===== src/rtl/multi_channel_nco_divider.sv =====
`timescale 1ns/1ps
// multi_channel_nco_divider: NCH phase-accumulator square-wave outputs programmed by BCD digits + unit code.
// Optional PHASE_RESET_EN: a commit clears that channel's accumulator and output for an aligned phase start.
module multi_channel_nco_divider #(
  parameter int NCH = 2,
  parameter int unsigned CLK_HZ = 100000000,
  parameter int ACC_W = 40,
  localparam int CW = NCH > 1 ? $clog2(NCH) : 1
) (
  input  logic             clk_100MHz,
  input  logic             rst,
  input  logic             cfg_valid,
  output logic             cfg_ready,
  input  logic [CW-1:0]    cfg_ch,
  input  logic [3:0][3:0]  cfg_digit,
  output logic             cfg_done,
  output logic             cfg_err,
  input  logic [NCH-1:0]   run_en,
  output logic [NCH-1:0]   clk_out
);
  localparam logic [ACC_W-1:0] T = ACC_W'(64'(CLK_HZ) * 64'd500);
  if (NCH < 1 || NCH > 8 || !((64'd1 << ACC_W) > 64'd999_000_000_000 &&
      (64'd1 << ACC_W) > 64'(CLK_HZ) * 64'd1000)) begin : g_bad_param
    $error("multi_channel_nco_divider: NCH out of range or ACC_W too narrow for CLK_HZ");
  end
  typedef enum logic [1:0] {IDLE, CHECK, SCALE, COMMIT} state_t;
  state_t state;
  logic [CW-1:0] ch_q;
  logic [3:0][3:0] dig;
  logic [ACC_W-1:0] v, d0, d1, d2, v_init;
  logic [3:0] cnt, k;
  logic bad, dig_bad, commit_ok;
  always_comb begin
    d0 = ACC_W'(dig[0]);
    d1 = ACC_W'(dig[1]);
    d2 = ACC_W'(dig[2]);
    v_init = (d0 << 6) + (d0 << 5) + (d0 << 2) + (d1 << 3) + (d1 << 1) + d2;
    k = dig[3] == 4'hb ? 4'd3 : dig[3] == 4'hc ? 4'd6 : dig[3] == 4'hd ? 4'd9 : 4'd0;
    dig_bad = dig[0] > 4'd9 || dig[1] > 4'd9 || dig[2] > 4'd9 ||
              dig[3] < 4'ha || dig[3] > 4'hd || 32'(ch_q) >= NCH;
    commit_ok = state == COMMIT && !bad && v <= T;
  end
  // Digit errors are reported from COMMIT too, so every request answers exactly once.
  always_ff @(posedge clk_100MHz or negedge rst) begin
    if (!rst) begin
      state <= IDLE;
      cfg_ready <= 1'b1;
      cfg_done <= 1'b0;
      cfg_err <= 1'b0;
      ch_q <= '0;
      dig <= '0;
      v <= '0;
      cnt <= '0;
      bad <= 1'b0;
    end else begin
      cfg_done <= 1'b0;
      cfg_err <= 1'b0;
      case (state)
        IDLE: if (cfg_valid && cfg_ready) begin
          ch_q <= cfg_ch;
          dig <= cfg_digit;
          cfg_ready <= 1'b0;
          state <= CHECK;
        end
        CHECK: begin
          bad <= dig_bad;
          v <= v_init;
          cnt <= k;
          state <= (dig_bad || k == 4'd0) ? COMMIT : SCALE;
        end
        SCALE: begin
          v <= (v << 3) + (v << 1);
          cnt <= cnt - 4'd1;
          if (cnt == 4'd1) state <= COMMIT;
        end
        COMMIT: begin
          cfg_done <= commit_ok;
          cfg_err <= !commit_ok;
          cfg_ready <= 1'b1;
          state <= IDLE;
        end
        default: state <= IDLE;
      endcase
    end
  end
  for (genvar i = 0; i < NCH; i++) begin : g_ch
    logic [ACC_W-1:0] inc, acc, s;
    logic q, we;
    assign s = acc + inc;
    assign we = commit_ok && ch_q == CW'(i);
    assign clk_out[i] = q;
    always_ff @(posedge clk_100MHz or negedge rst) begin
      if (!rst) begin
        inc <= '0;
        acc <= '0;
        q <= 1'b0;
      end else begin
        if (we) inc <= v;
`ifdef PHASE_RESET_EN
        if (we || !run_en[i]) begin
`else
        if (!run_en[i]) begin
`endif
          acc <= '0;
          q <= 1'b0;
        end else if (s >= T) begin
          acc <= s - T;
          q <= ~q;
        end else acc <= s;
      end
    end
  end
endmodule


===== config.mk =====
export PLATFORM = asap7
export DESIGN_NAME = multi_channel_nco_divider
export DESIGN_NICKNAME = d
export VERILOG_FILES = /design/src/rtl/multi_channel_nco_divider.sv
export SDC_FILE = /design/constraint.sdc
export NUM_CORES = 1
export LEC_CHECK = 0
export BUFFER_PORTS_ARGS = -buffer_cell BUFx2_ASAP7_75t_R
export CAP_MARGIN = 20
export CORE_ASPECT_RATIO = 2
export CORE_MARGIN = 2
export CORE_UTILIZATION = 65
export CORNER = WC
export CTS_CLUSTER_DIAMETER = 30
export DETAILED_ROUTE_END_ITERATION = 7
export GPL_TIMING_DRIVEN = 0
export PLACE_DENSITY = 0.84
export SYNTH_ARGS = -nofsm -noshare
export SYNTH_HDL_FRONTEND = slang
export SYNTH_SLANG_ARGS = --single-unit

===== constraint.sdc =====
# times in ps, capacitances in fF
create_clock -name clk_100MHz -period 2030 [get_ports clk_100MHz]
set_clock_uncertainty 5 [all_clocks]
set_input_delay 304.5 -clock clk_100MHz [delete_from_list [all_inputs] [get_ports clk_100MHz]]
set_output_delay 304.5 -clock clk_100MHz [all_outputs]
set_load 1 [all_outputs]

Word level (Yosys, flattened, before mapping) --
Index checks and enable logic that the tools add are counted. Widths: inputs -> output; s select.
Storage, ports and cells: register bits 229, latch bits 0, bits in writable memories 0, ROM bits 0, bits of input ports 22, logic and storage cells 91, memories kept 0
Cells by class: $add $sub $neg 11, $mul 0, div/mod/pow operators 0, order comparisons 8, equal/unequal tests 11, shift operators 0, mux-type cells 21, bitwise logic cells 3, reduce and logical (&&, ||, !) cells 19
Operator list (number):
- $mux 40 | 4
- $add 40x40->40 | 3
- $ge 40x36->1 const B | 2
- $pmux 40 s2 | 1
- $sub 40x36->40 const B | 2
- $le 40x36->1 const B | 1
- $gt 4x4->1 const B | 4
- $add 14x4->15 | 1
- $add 13x5->14 | 1
- $add 12x7->13 | 1
- $add 11x6->12 | 1
- $eq 4x4->1 const B | 3
- $mux 4 | 3
- $add 10x9->11 | 1
- $mux 1 | 8
- $pmux 2 s4 | 1
- $pmux 4 s2 | 1
- $reduce_and 2->1 | 3
- $logic_and 1x1->1 | 5
- $logic_or 1x1->1 | 5
- $eq 2x2->1 const B | 2
- $eq 4x1->1 const B | 1
- $logic_not 4->1 | 1
- $lt 4x4->1 const B | 1
- 10 further kinds | 17

Logic depth before layout (Yosys ltp) --
Gate-level depths: netlist (run 1).
depth in word-level cells 8, gate-level depth with buffers 19, gate-level depth less buffers 14

Worst setup path before layout (run 1) --
Ideal clock, no wire load.
kind reg2reg, start point register g_ch[0].inc[0], end point register g_ch[0].acc[16], setup time 32.5 ps, data arrival time 880.2 ps, required time 1992.5 ps, slack 1112.3 ps, cell stages (with the launch flop) 19, path buffers 5, cells stage by stage DFFASRHQNx1 NOR2x1 FAx1 MAJx2 MAJx2 OR5x1 AND2x2 XNOR2x2 OA211x2 BUFx6f AND3x2 OA21x2 BUFx6f OA211x2 BUFx6f AOI21x1 BUFx2 OA211x2 BUFx6f
On the way: word-level cells in the longest chain between the ends 4, elaborated cells between the ends (all ways) 5, classes of those cells add/sub: 2; order compare: 1; mux: 2
Ends and longest elaborated chain:
- from (decl) | line 87 | logic [ACC_W-1:0] inc, acc, s;
- from (signal assigned) | line 98 | if (we) inc <= v;
- $add 40x40->40 * | line 89 | assign s = acc + inc;
- $sub 40x36->40 or $ge 40x36->1 (tied branches) | line 107, 106
- $mux 40 * | line 106 | end else if (s >= T) begin
- $mux 40 * | line 102 | if (!run_en[i]) begin
- to (signal assigned) | line 107 | acc <= s - T;
- to (signal assigned) | line 109 | end else acc <= s;
- to (decl) | line 87
Mark *: on every way between the ends. The rest lies on a longest branch, timed or not. A chain may end at the register's enable or synchronous reset.

Final worst setup path (run 1) --
start point register g_ch[1].inc[0], end point register g_ch[1].acc[34]
On the way: word-level cells in the longest chain between the ends 4, elaborated cells between the ends (all ways) 5, classes of those cells add/sub: 2; order compare: 1; mux: 2
Ends and longest elaborated chain (line):
- from (decl) | 87
- from (signal assigned) | 98
- $add 40x40->40 * | 89
- $sub 40x36->40 or $ge 40x36->1 (tied branches) | 107, 106
- $mux 40 * | 106
- $mux 40 * | 102
- to (signal assigned) | 107
- to (signal assigned) | 109
- to (decl) | 87
Marks and branches as above.

==> results of run 1 <==
[worst max-delay path: stages (launching register included)]
cell and delay (ps):
DFFASRHQNx1 124, NOR2x1 35, FAx1 45, MAJx2 58, MAJx2 52, OA211x2 63
OA211x2 62, XNOR2x1 49, OR4x1 74, OA211x2 56, BUFx4f 38, OA211x2 61
OA211x2 63, NAND2x1 47, BUFx3 60, AND3x1 46, OA21x2 31
[kinds of logic after synthesis]
group	after synthesis	share of synthesized area, %
flops	229	27.3
fa+ha+maj	82	3.70
other cells	1	0.0137
simple gates	783	22.7
buf+inv	258	5.30
xor+xnor	299	15.1
compound gates	701	25.9
[layer usage]
metal / track usage [%] / up-vias
M7: 0.789 / -
M6: 0.141 / 14
M5: 7.04 / 14
M4: 1.42 / 294
M3: 33.4 / 1408
M2: 20.0 / 13100
M1: - / 8655
[final timing paths]
check,from,end
hold / removal,v[39],v[39]
hold reg to reg,v[39],v[39]
min in group asynchronous,rst,g_ch[1].inc[38]
setup / recovery,g_ch[1].inc[0],g_ch[1].acc[34]
max in group asynchronous,rst,g_ch[0].inc[9]
setup reg to reg,g_ch[1].inc[0],g_ch[1].acc[34]
[layout make-up]
class | count | area [um^2] | share of cell area, %
clock buffer | 19 | 4.87 | 1.42
multi-input combinational | 1865 | 215 | 62.4
inverter | 98 | 4.29 | 1.25
tie | 229 | 10.0 | 2.91
clock inverter | 4 | 0.598 | 0.174
timing repair buffer | 29 | 3.31 | 0.962
buffer | 160 | 12.6 | 3.66
sequential | 229 | 86.8 | 25.2
tap | 230 | 6.71 | 1.95
[registers in the layout, summed over array words and instances, names as in the netlist]
name,cells
bad,1
cnt,4
state,2
ch_q,1
cfg_done,1
d0,4
d1,4
cfg_err,1
cfg_ready,1
dig,4
g_ch.inc,80
v,40
d2,4
g_ch.q,2
g_ch.acc,80
[cells in the final DEF (no fill, tap or decap), drive strengths merged, types with 86 or more instances in the layout]
cell and n:
AND2 128, AND3 105, AO21 187, BUF 208, DFFASRHQN 229, INV 101, NAND2 157, NOR2 86
OA21 136, TIEHI 229, XNOR2 177, XOR2 122
[report_power, final]
part	total, mW	internal (mW)	switching (mW)
logic	0.853	0.418	0.431
registers	0.212	0.157	0.0539
clock network	0.0776	0.0398	0.0376
[metrics by stage]
stage / util, % / cells / cell area [um^2] / setup slack (ps)
2_1_floorplan: - / 2581 / 328 / 1112
3_3_place_gp: 69.8 / 2837 / 337 / 784
3_5_place_dp: 70.1 / 2840 / 338 / 1026
4_1_cts: 71.2 / 2863 / 344 / 1021
5_1_grt: 71.2 / 2863 / 344 / 1002
6_report: 71.2 / 2863 / 344 / 1017
==> flow_summary.json, run 1 <==
{
  "cts_inserted_buffers": 14,
  "clock_path_buffers": 3,
  "postCtsSetupRepairBufs": 0,
  "endpoint_kind": "register",
  "place_congestion": 0.684,
  "arrival_ps": 1092,
  "fin_crit_sh_pct": 49.9,
  "fmax_mhz": 988,
  "yosysSeqAreaShare_pct": 27.3,
  "drt_iter0_drc": 536,
  "synth-seq-cells": 229,
  "setup.worst_path.start_class": "register",
  "synth_area_um2": 318,
  "clk_pin_slew_ps": 26,
  "setup_viol": 0,
  "wl_m2_um": 1920,
  "hold_violations": 0,
  "wl_m3_um": 4610,
  "ir_drop_v": 0.00135,
  "antenna_left": 0,
  "fp.dieH_um": 35.3,
  "routed.top_layer": "M7",
  "num_vias": 23500,
  "syn_to_final_growth_pct": 7.99,
  "synth-main-ff-cell": "DFFASRHQNx1",
  "yosysMostFrequentCell": "DFFASRHQNx1",
  "yosysUniqueCellTypes": 44,
  "wl_per_cell_um": 2.71,
  "grt_max_degree": 76,
  "dr_wl_m4_um": 505,
  "synth_area_leaders": "DFFASRHQNx1 27%, XNOR2x2 8.3%, XOR2x2 6.1%",
  "drt-pass1-iter-count": 6,
  "rsz0062_at_grt": "false",
  "coreArea_um2": 483,
  "drive_above_1_share_pct": 39.0,
  "fin_crit_ps": 1013,
  "final_nets": 2662,
  "yosysWarnings": 1,
  "netlist_instances": 2353,
  "relSlewSlack_pct": 34.2,
  "synthTopCellsByCount": "229 x DFFASRHQNx1, 187 x AO21x1, 165 x XNOR2x2",
  "synth_top_area_cell": "DFFASRHQNx1",
  "drc": 0,
  "wirelength_um": 7760,
  "n_fill_cell": 2515,
  "worstPathRequired_ps": 2109,
  "htreeDepth": 1,
  "hpwlAfterDp_um": 6390,
  "reg2reg_depth": 16,
  "leakage_nw": 3520,
  "num_antenna_cells": 0,
  "r2r_slack_ps": 1017,
  "grt_use_total_pct": 13.1,
  "initial_core_util_pct": 65.9,
  "std_cell_rows": 115,
  "p_per_area_nw_per_um2": 3320,
  "cts_resized": 0,
  "die_w_um": 19.7,
  "outcome": "finished clean",
  "clk_latency_ps": 120,
  "power.total_mw": 1.14,
  "grt_pass1_vias": 22100,
  "async_flop_share_pct": 100,
  "ios": 27,
  "clock-sinks": 229,
  "tightest_slew_ps": 211,
  "via_per_inst": 8.22,
  "worst-setup-path-type": "reg2reg",
  "setup_tns_ps": 0,
  "yosysTopAreaCellShare_pct": 27.3,
  "holdWs_ps": 79.7,
  "dieArea_um2": 694,
  "postSynthAreaPerCell_um2": 0.135,
  "grt_pass1_wl_um": 11700,
  "cap_violations": 0,
  "root_buffer": "BUFx8",
  "cts_hold_buf": 0,
  "grt_overflow": 0,
  "hold_path_class": "reg2reg",
  "portBuffers": 26,
  "cts_tree": "done",
  "final-max-slew-violation-count": 0,
  "hold-path-cell-count": 1,
  "crit_path_max_fanout": 10
}
Power figures use the tool's default switching activity.
==> inputs of run 2 (changes only) <==
--- a/config.mk
+++ b/config.mk
@@ -9,12 +9,12 @@
 export CAP_MARGIN = 20
 export CORE_ASPECT_RATIO = 2
 export CORE_MARGIN = 2
-export CORE_UTILIZATION = 65
+export CORE_UTILIZATION = 58
 export CORNER = WC
 export CTS_CLUSTER_DIAMETER = 30
 export DETAILED_ROUTE_END_ITERATION = 7
 export GPL_TIMING_DRIVEN = 0
-export PLACE_DENSITY = 0.84
+export PLACE_DENSITY = 0.79
 export SYNTH_ARGS = -nofsm -noshare
 export SYNTH_HDL_FRONTEND = slang
 export SYNTH_SLANG_ARGS = --single-unit
==> constraint.sdc (replaced) <==
# times in ps, capacitances in fF
create_clock -name clk_100MHz -period 810 [get_ports clk_100MHz]
set_clock_uncertainty 5 [all_clocks]
set_input_delay 121.5 -clock clk_100MHz [delete_from_list [all_inputs] [get_ports clk_100MHz]]
set_output_delay 121.5 -clock clk_100MHz [all_outputs]
set_load 1 [all_outputs]
==> run 2 against run 1 <==
Compared with the run above: the flow now finishes with violations (setup timing); via count is 1.2% higher; register-to-register slack worse by 1100 ps; wire length shrank 8.8%; non-clock buffer count up 123; utilization fell by 5.5 points; cell count up 4.9%; hold slack worse by 63 ps; total power rose to 2.6 times the previous value; count of clock-buffer cells in the layout did not move; critical path type unchanged; largest cell class unchanged; highest routed layer is now M5.
==> flow_summary.json, run 2 (synthesis gave the netlist of run 1 again) <==
{
  "p_per_area_nw_per_um2": 8430,
  "portBuffers": 26,
  "tightest_slew_ps": 206,
  "htreeDepth": 1,
  "largestRegisters": "g_ch.acc x80, g_ch.inc x80, v x40",
  "relSlewSlack_pct": 35.6,
  "cpPeakStageDelay_ps": 124,
  "final_common_cell": "BUFx2",
  "critPathMostFrequentCell": "OA211x2",
  "leakage_nw": 3750,
  "p_switching_mw": 1.33,
  "violations": "setup timing",
  "fp.dieH_um": 37.1,
  "setup.worst_path.start_class": "register",
  "path_cells": "BUFx3 > OA22x2 > OR4x1 > OA211x2 > OA211x2 > OA31x2 > OA211x2 > OR5x1 > OR4x1 > OA211x2 > BUFx6f > AO21x1 > XOR2x2 > AND2x2",
  "cap_violations": 0,
  "power_frac_seq_pct": 17.0,
  "syn_to_final_growth_pct": 12.0,
  "holdWs_ps": 16.7,
  "dieArea_um2": 764,
  "antenna_left": 0,
  "setup_viol": 62,
  "die_w_um": 20.6,
  "grt_overflow": 0,
  "fin_crit_ps": 894,
  "ios": 27,
  "setup_ws_ps": -83.8,
  "endpoint_kind": "register",
  "grt_pass1_vias": 21200,
  "rsz0062_at_grt": "true",
  "hold_path_class": "in2async",
  "grt_use_total_pct": 10.6,
  "grt_pass1_wl_um": 10900,
  "pwr-share-comb_pct": 76.2,
  "num_antenna_cells": 0,
  "final_nets": 2786,
  "std_cell_rows": 122,
  "fin_crit_sh_pct": 110,
  "clock_path_buffers": 3,
  "drt_iter0_drc": 649,
  "drive_above_1_share_pct": 42.6,
  "cts_tree": "done",
  "wirelength_um": 7080,
  "initial_core_util_pct": 58.7,
  "worstPathRequired_ps": 895,
  "via_per_inst": 7.93,
  "clk_pin_slew_ps": 25,
  "final-max-slew-violation-count": 0,
  "clk_latency_ps": 123,
  "hpwlAfterDp_um": 5370,
  "root_buffer": "BUFx8",
  "clock-sinks": 229,
  "grt_max_degree": 67,
  "worst-setup-path-type": "reg2reg",
  "layout_common_cells": "239 x BUFx2, 229 x DFFASRHQNx1, 229 x TIEHIx1",
  "crit_path_max_fanout": 6,
  "ir_drop_v": 0.00519,
  "place_congestion": 0.618,
  "wl_per_cell_um": 2.36,
  "fmax_mhz": 1120,
  "p_sw_share_pct": 44.1,
  "coreArea_um2": 543,
  "drc": 0,
  "utilization_pct": 65.8,
  "outcome": "finished with violations",
  "p_clk_share_pct": 6.8,
  "num_vias": 23800,
  "cts_inserted_buffers": 15,
  "arrival_ps": 979,
  "cpMaxStageDelayCell": "DFFASRHQNx1",
  "p_int_mw": 1.68,
  "drt-pass1-iter-count": 4,
  "n_fill_cell": 2755,
  "hold_violations": 0
}
[run 2: layer usage]
metal	wire (um)	track usage (%)
M7	0	0
M4	625	1.19
M5	117	1.48
M2	2450	23.5
M6	0	0
M3	3890	24.4
[run 2: per-stage QoR]
stage	instances	setup TNS [ps]	setup WS [ps]	cell area, um^2	power, mW
final	3002	-3435	-83.8	357	3.01
after global routing	3002	-4534	-92.5	357	3.11
after CTS	2965	-3853	-89.4	354	2.94
after detailed placement	2854	-7400	-152	339	2.61
after global placement	2851	-21014	-295	338	2.59
after floorplan	2581	-4010	-98.5	329	2.38
[run 2: power by group through the flow]
| stage | Combinational [mW] | Sequential [mW] | Clock, mW |
|---|---|---|---|
| after global placement | 2.07 | 0.527 | 0 |
| after floorplan | 1.87 | 0.505 | 0 |
| after global routing | 2.37 | 0.521 | 0.214 |
| after CTS | 2.22 | 0.512 | 0.206 |
| final | 2.29 | 0.512 | 0.204 |
| after detailed placement | 2.08 | 0.528 | 0 |
[run 2: worst max-delay path, delay by kind of cell, from the launching register on]
family / cells / cell delay [ps]
xor gates and xnor gates: 1 / 51
buffers and inverters: 2 / 85
AOI/OAI and AO/OA: 7 / 378
DFF: 1 / 124
and+or+nand+nor: 4 / 216
[run 2: timing repair]
action,4_1_cts,5_1_grt
setup buffers,90,43
setup endpoints to repair,67,68
resized for setup,48,31
hold buffers,1,0
pin swaps,75,58
endpoints found under the hold margin,5,0
cloned,5,0
[run 2: final timing paths]
kind	start	to	slack, ps	cells after the start
max reg2reg	g_ch[1].inc[5]	g_ch[1].acc[12]	-84	14
min in group clk_100MHz	cfg_digit[13]	dig[13]	25	2
max	g_ch[1].inc[5]	g_ch[1].acc[12]	-84	14
max in group asynchronous	rst	cfg_ready	443	5
min reg2reg	v[39]	v[39]	80	1
min	rst	g_ch[0].inc[38]	17	2
[run 2: final cells by class]
class | instances | area [um^2] | share of cell area (%)
plain buffers | 148 | 12.0 | 3.37
clock buffers | 19 | 5.10 | 1.43
clock inverters | 6 | 0.554 | 0.155
inverters | 98 | 4.40 | 1.23
multi-input cells | 1865 | 216 | 60.5
flip-flops and latches | 229 | 86.8 | 24.3
well taps | 244 | 7.12 | 1.99
tie cells | 229 | 10.0 | 2.81
repair buffers | 164 | 14.8 | 4.15
==> inputs of run 3 (changes only) <==
--- a/config.mk
+++ b/config.mk
@@ -9,12 +9,13 @@
 export CAP_MARGIN = 20
 export CORE_ASPECT_RATIO = 2
 export CORE_MARGIN = 2
-export CORE_UTILIZATION = 58
+export CORE_UTILIZATION = 59
 export CORNER = WC
+export CTS_BUF_LIST = BUFx4_ASAP7_75t_R
 export CTS_CLUSTER_DIAMETER = 30
 export DETAILED_ROUTE_END_ITERATION = 7
 export GPL_TIMING_DRIVEN = 0
-export PLACE_DENSITY = 0.79
+export PLACE_DENSITY = 0.81
 export SYNTH_ARGS = -nofsm -noshare
 export SYNTH_HDL_FRONTEND = slang
 export SYNTH_SLANG_ARGS = --single-unit
==> run 3 against run 2 <==
Compared with the run above: the flow still finishes with violations (setup timing); wire length rose by 15%; clock power is 2% lower; utilization is 1.4 points higher; combinational power increased by 2%; fmax decreased by 1.9%; design area up 0.56%; register-to-register slack worse by 17 ps; flip-flop and latch count stayed put; hold slack worse by 2.9 ps; largest cell class unchanged; largest power group unchanged.
==> flow_summary.json, run 3 (synthesis gave the netlist of run 1 again) <==
{
  "fin_crit_sh_pct": 112,
  "crit_path_max_fanout": 5,
  "cts_tree": "done",
  "root_buffer": "BUFx4",
  "grt_use_total_pct": 12.6,
  "fp.dieH_um": 36.9,
  "dp_worst_setup_slack_ps": -169,
  "num_antenna_cells": 0,
  "drc": 0,
  "relSlewSlack_pct": 34.7,
  "die_w_um": 20.4,
  "coreArea_um2": 535,
  "fmax_mhz": 1100,
  "outcome": "finished with violations",
  "syn_to_final_growth_pct": 12.7,
  "tightest_slew_ps": 209,
  "std_cell_rows": 121,
  "final_nets": 2823,
  "initial_core_util_pct": 59.6,
  "violations": "setup timing",
  "dieArea_um2": 753,
  "leakage_nw": 3750,
  "hold_path_class": "in2reg",
  "drt_iter0_drc": 585,
  "hpwlAfterDp_um": 6400,
  "arrival_ps": 1021,
  "final_common_cell": "BUFx2",
  "n_fill_cell": 2678,
  "final-max-slew-violation-count": 0,
  "dr_wl_m4_um": 499,
  "ios": 27,
  "grt_pass1_vias": 23200,
  "fin_crit_ps": 911,
  "p_per_area_nw_per_um2": 8500,
  "grt_max_degree": 73,
  "largestRegisters": "g_ch.acc x80, g_ch.inc x80, v x40",
  "hold_violations": 0,
  "clk_pin_slew_ps": 29,
  "layout_common_cells": "250 x BUFx2, 229 x DFFASRHQNx1, 229 x TIEHIx1",
  "worst-setup-path-type": "reg2reg",
  "drt-pass1-iter-count": 6,
  "htreeDepth": 2,
  "wl_m3_um": 4980,
  "cap_violations": 0,
  "wl_per_cell_um": 2.67,
  "setup_viol": 61,
  "multi_input_area_um2": 216,
  "grt_overflow": 0,
  "ff_latch_area_um2": 86.8,
  "clock_path_buffers": 3,
  "clock-sinks": 229,
  "clk_latency_ps": 148,
  "wl_m2_um": 2010,
  "drive_above_1_share_pct": 43.8,
  "cts_inserted_buffers": 39,
  "utilization_pct": 67.1,
  "routed.top_layer": "M5",
  "grt_pass1_wl_um": 12100,
  "ir_drop_v": 0.00451,
  "portBuffers": 26,
  "setup.worst_path.start_class": "register",
  "rsz0062_at_grt": "true",
  "setup_ws_ps": -101,
  "place_congestion": 0.647,
  "via_per_inst": 8.06,
  "worstPathRequired_ps": 920,
  "num_vias": 24600,
  "antenna_left": 0,
  "endpoint_kind": "register",
  "wirelength_um": 8140
}
[run 3: changes by cell type in the layout (fill, tap and decap cells not counted), moves of 4 or more]
| cell | before | now |
|---|---|---|
| BUFx16f | 12 | 0 |
| BUFx2 | 239 | 250 |
| BUFx3 | 41 | 37 |
| BUFx4 | 0 | 56 |
| BUFx6f | 26 | 31 |
| BUFx8 | 7 | 1 |
| INVx2 | 8 | 17 |
[run 3: cell type report]
cell class | instances | share of cell area (%)
Multi-Input combinational cell | 1865 | 60.2
Sequential cell | 229 | 24.2
Buffer | 147 | 3.38
Clock inverter | 11 | 0.183
Inverter | 98 | 1.22
Tap cell | 242 | 1.97
Timing Repair Buffer | 178 | 4.50
Clock buffer | 56 | 1.59
Tie cell | 229 | 2.79
[run 3: layer usage]
metal  vias up  global-route usage (%)
M1        8987                       -
M2       13800                    18.9
M3        1497                    32.8
M4         342                    1.58
M5           0                    6.52
M6           0                       0
M7           -                       0
[run 3: stage by stage]
stage / setup TNS, ps / total power [mW] / hold WS [ps] / instances / area (um^2)
6_report: -3977 / 3.05 / 13.8 / 3055 / 359
5_1_grt: -4659 / 3.13 / 3.27 / 3055 / 359
4_1_cts: -4043 / 2.98 / 6.88 / 3029 / 356
3_5_place_dp: -8438 / 2.65 / 81.7 / 2852 / 339
3_3_place_gp: -19860 / 2.62 / 77.5 / 2849 / 338
2_1_floorplan: -4010 / 2.38 / 73.7 / 2581 / 329
[run 3: critical path, cell delays in order, from the launching register on]
cell and delay (ps):
DFFASRHQNx1 108, NOR2x1 33, FAx1 41, MAJx2 50
MAJx2 47, OR3x2 74, AO21x1 51, OA211x2 65
XNOR2x1 46, OR5x1 72, OR4x1 56, OA211x2 69
BUFx6f 40, AO21x1 37, XOR2x2 51, AND2x2 30
[run 3: power breakdown]
part | internal (mW) | switching, mW | leakage (nW)
clock | 0.0987 | 0.101 | 101
sequential | 0.393 | 0.119 | 493
combinational | 1.18 | 1.16 | 3160
[run 3: path summary, 6_finish.rpt]
path	startpoint	endpoint	slack, ps	depth (start not counted)
worst max-delay path	g_ch[1].inc[0]	g_ch[1].acc[14]	-101	15
worst min-delay path	cfg_valid	cfg_ready	14	3
worst max register to register	g_ch[1].inc[0]	g_ch[1].acc[14]	-101	15
worst min register to register	v[39]	v[39]	81	1
max in group asynchronous	rst	dig[12]	489	5
min in group asynchronous	rst	g_ch[1].acc[7]	21	3
[run 3: repair_timing]
item,4_1_cts,5_1_grt
gates resized for setup,48,30
setup buffers,96,30
pin swaps,77,62
endpoints found under the hold margin,45,0
setup endpoints to repair,68,68
gates cloned,6,1
hold buffers,18,0
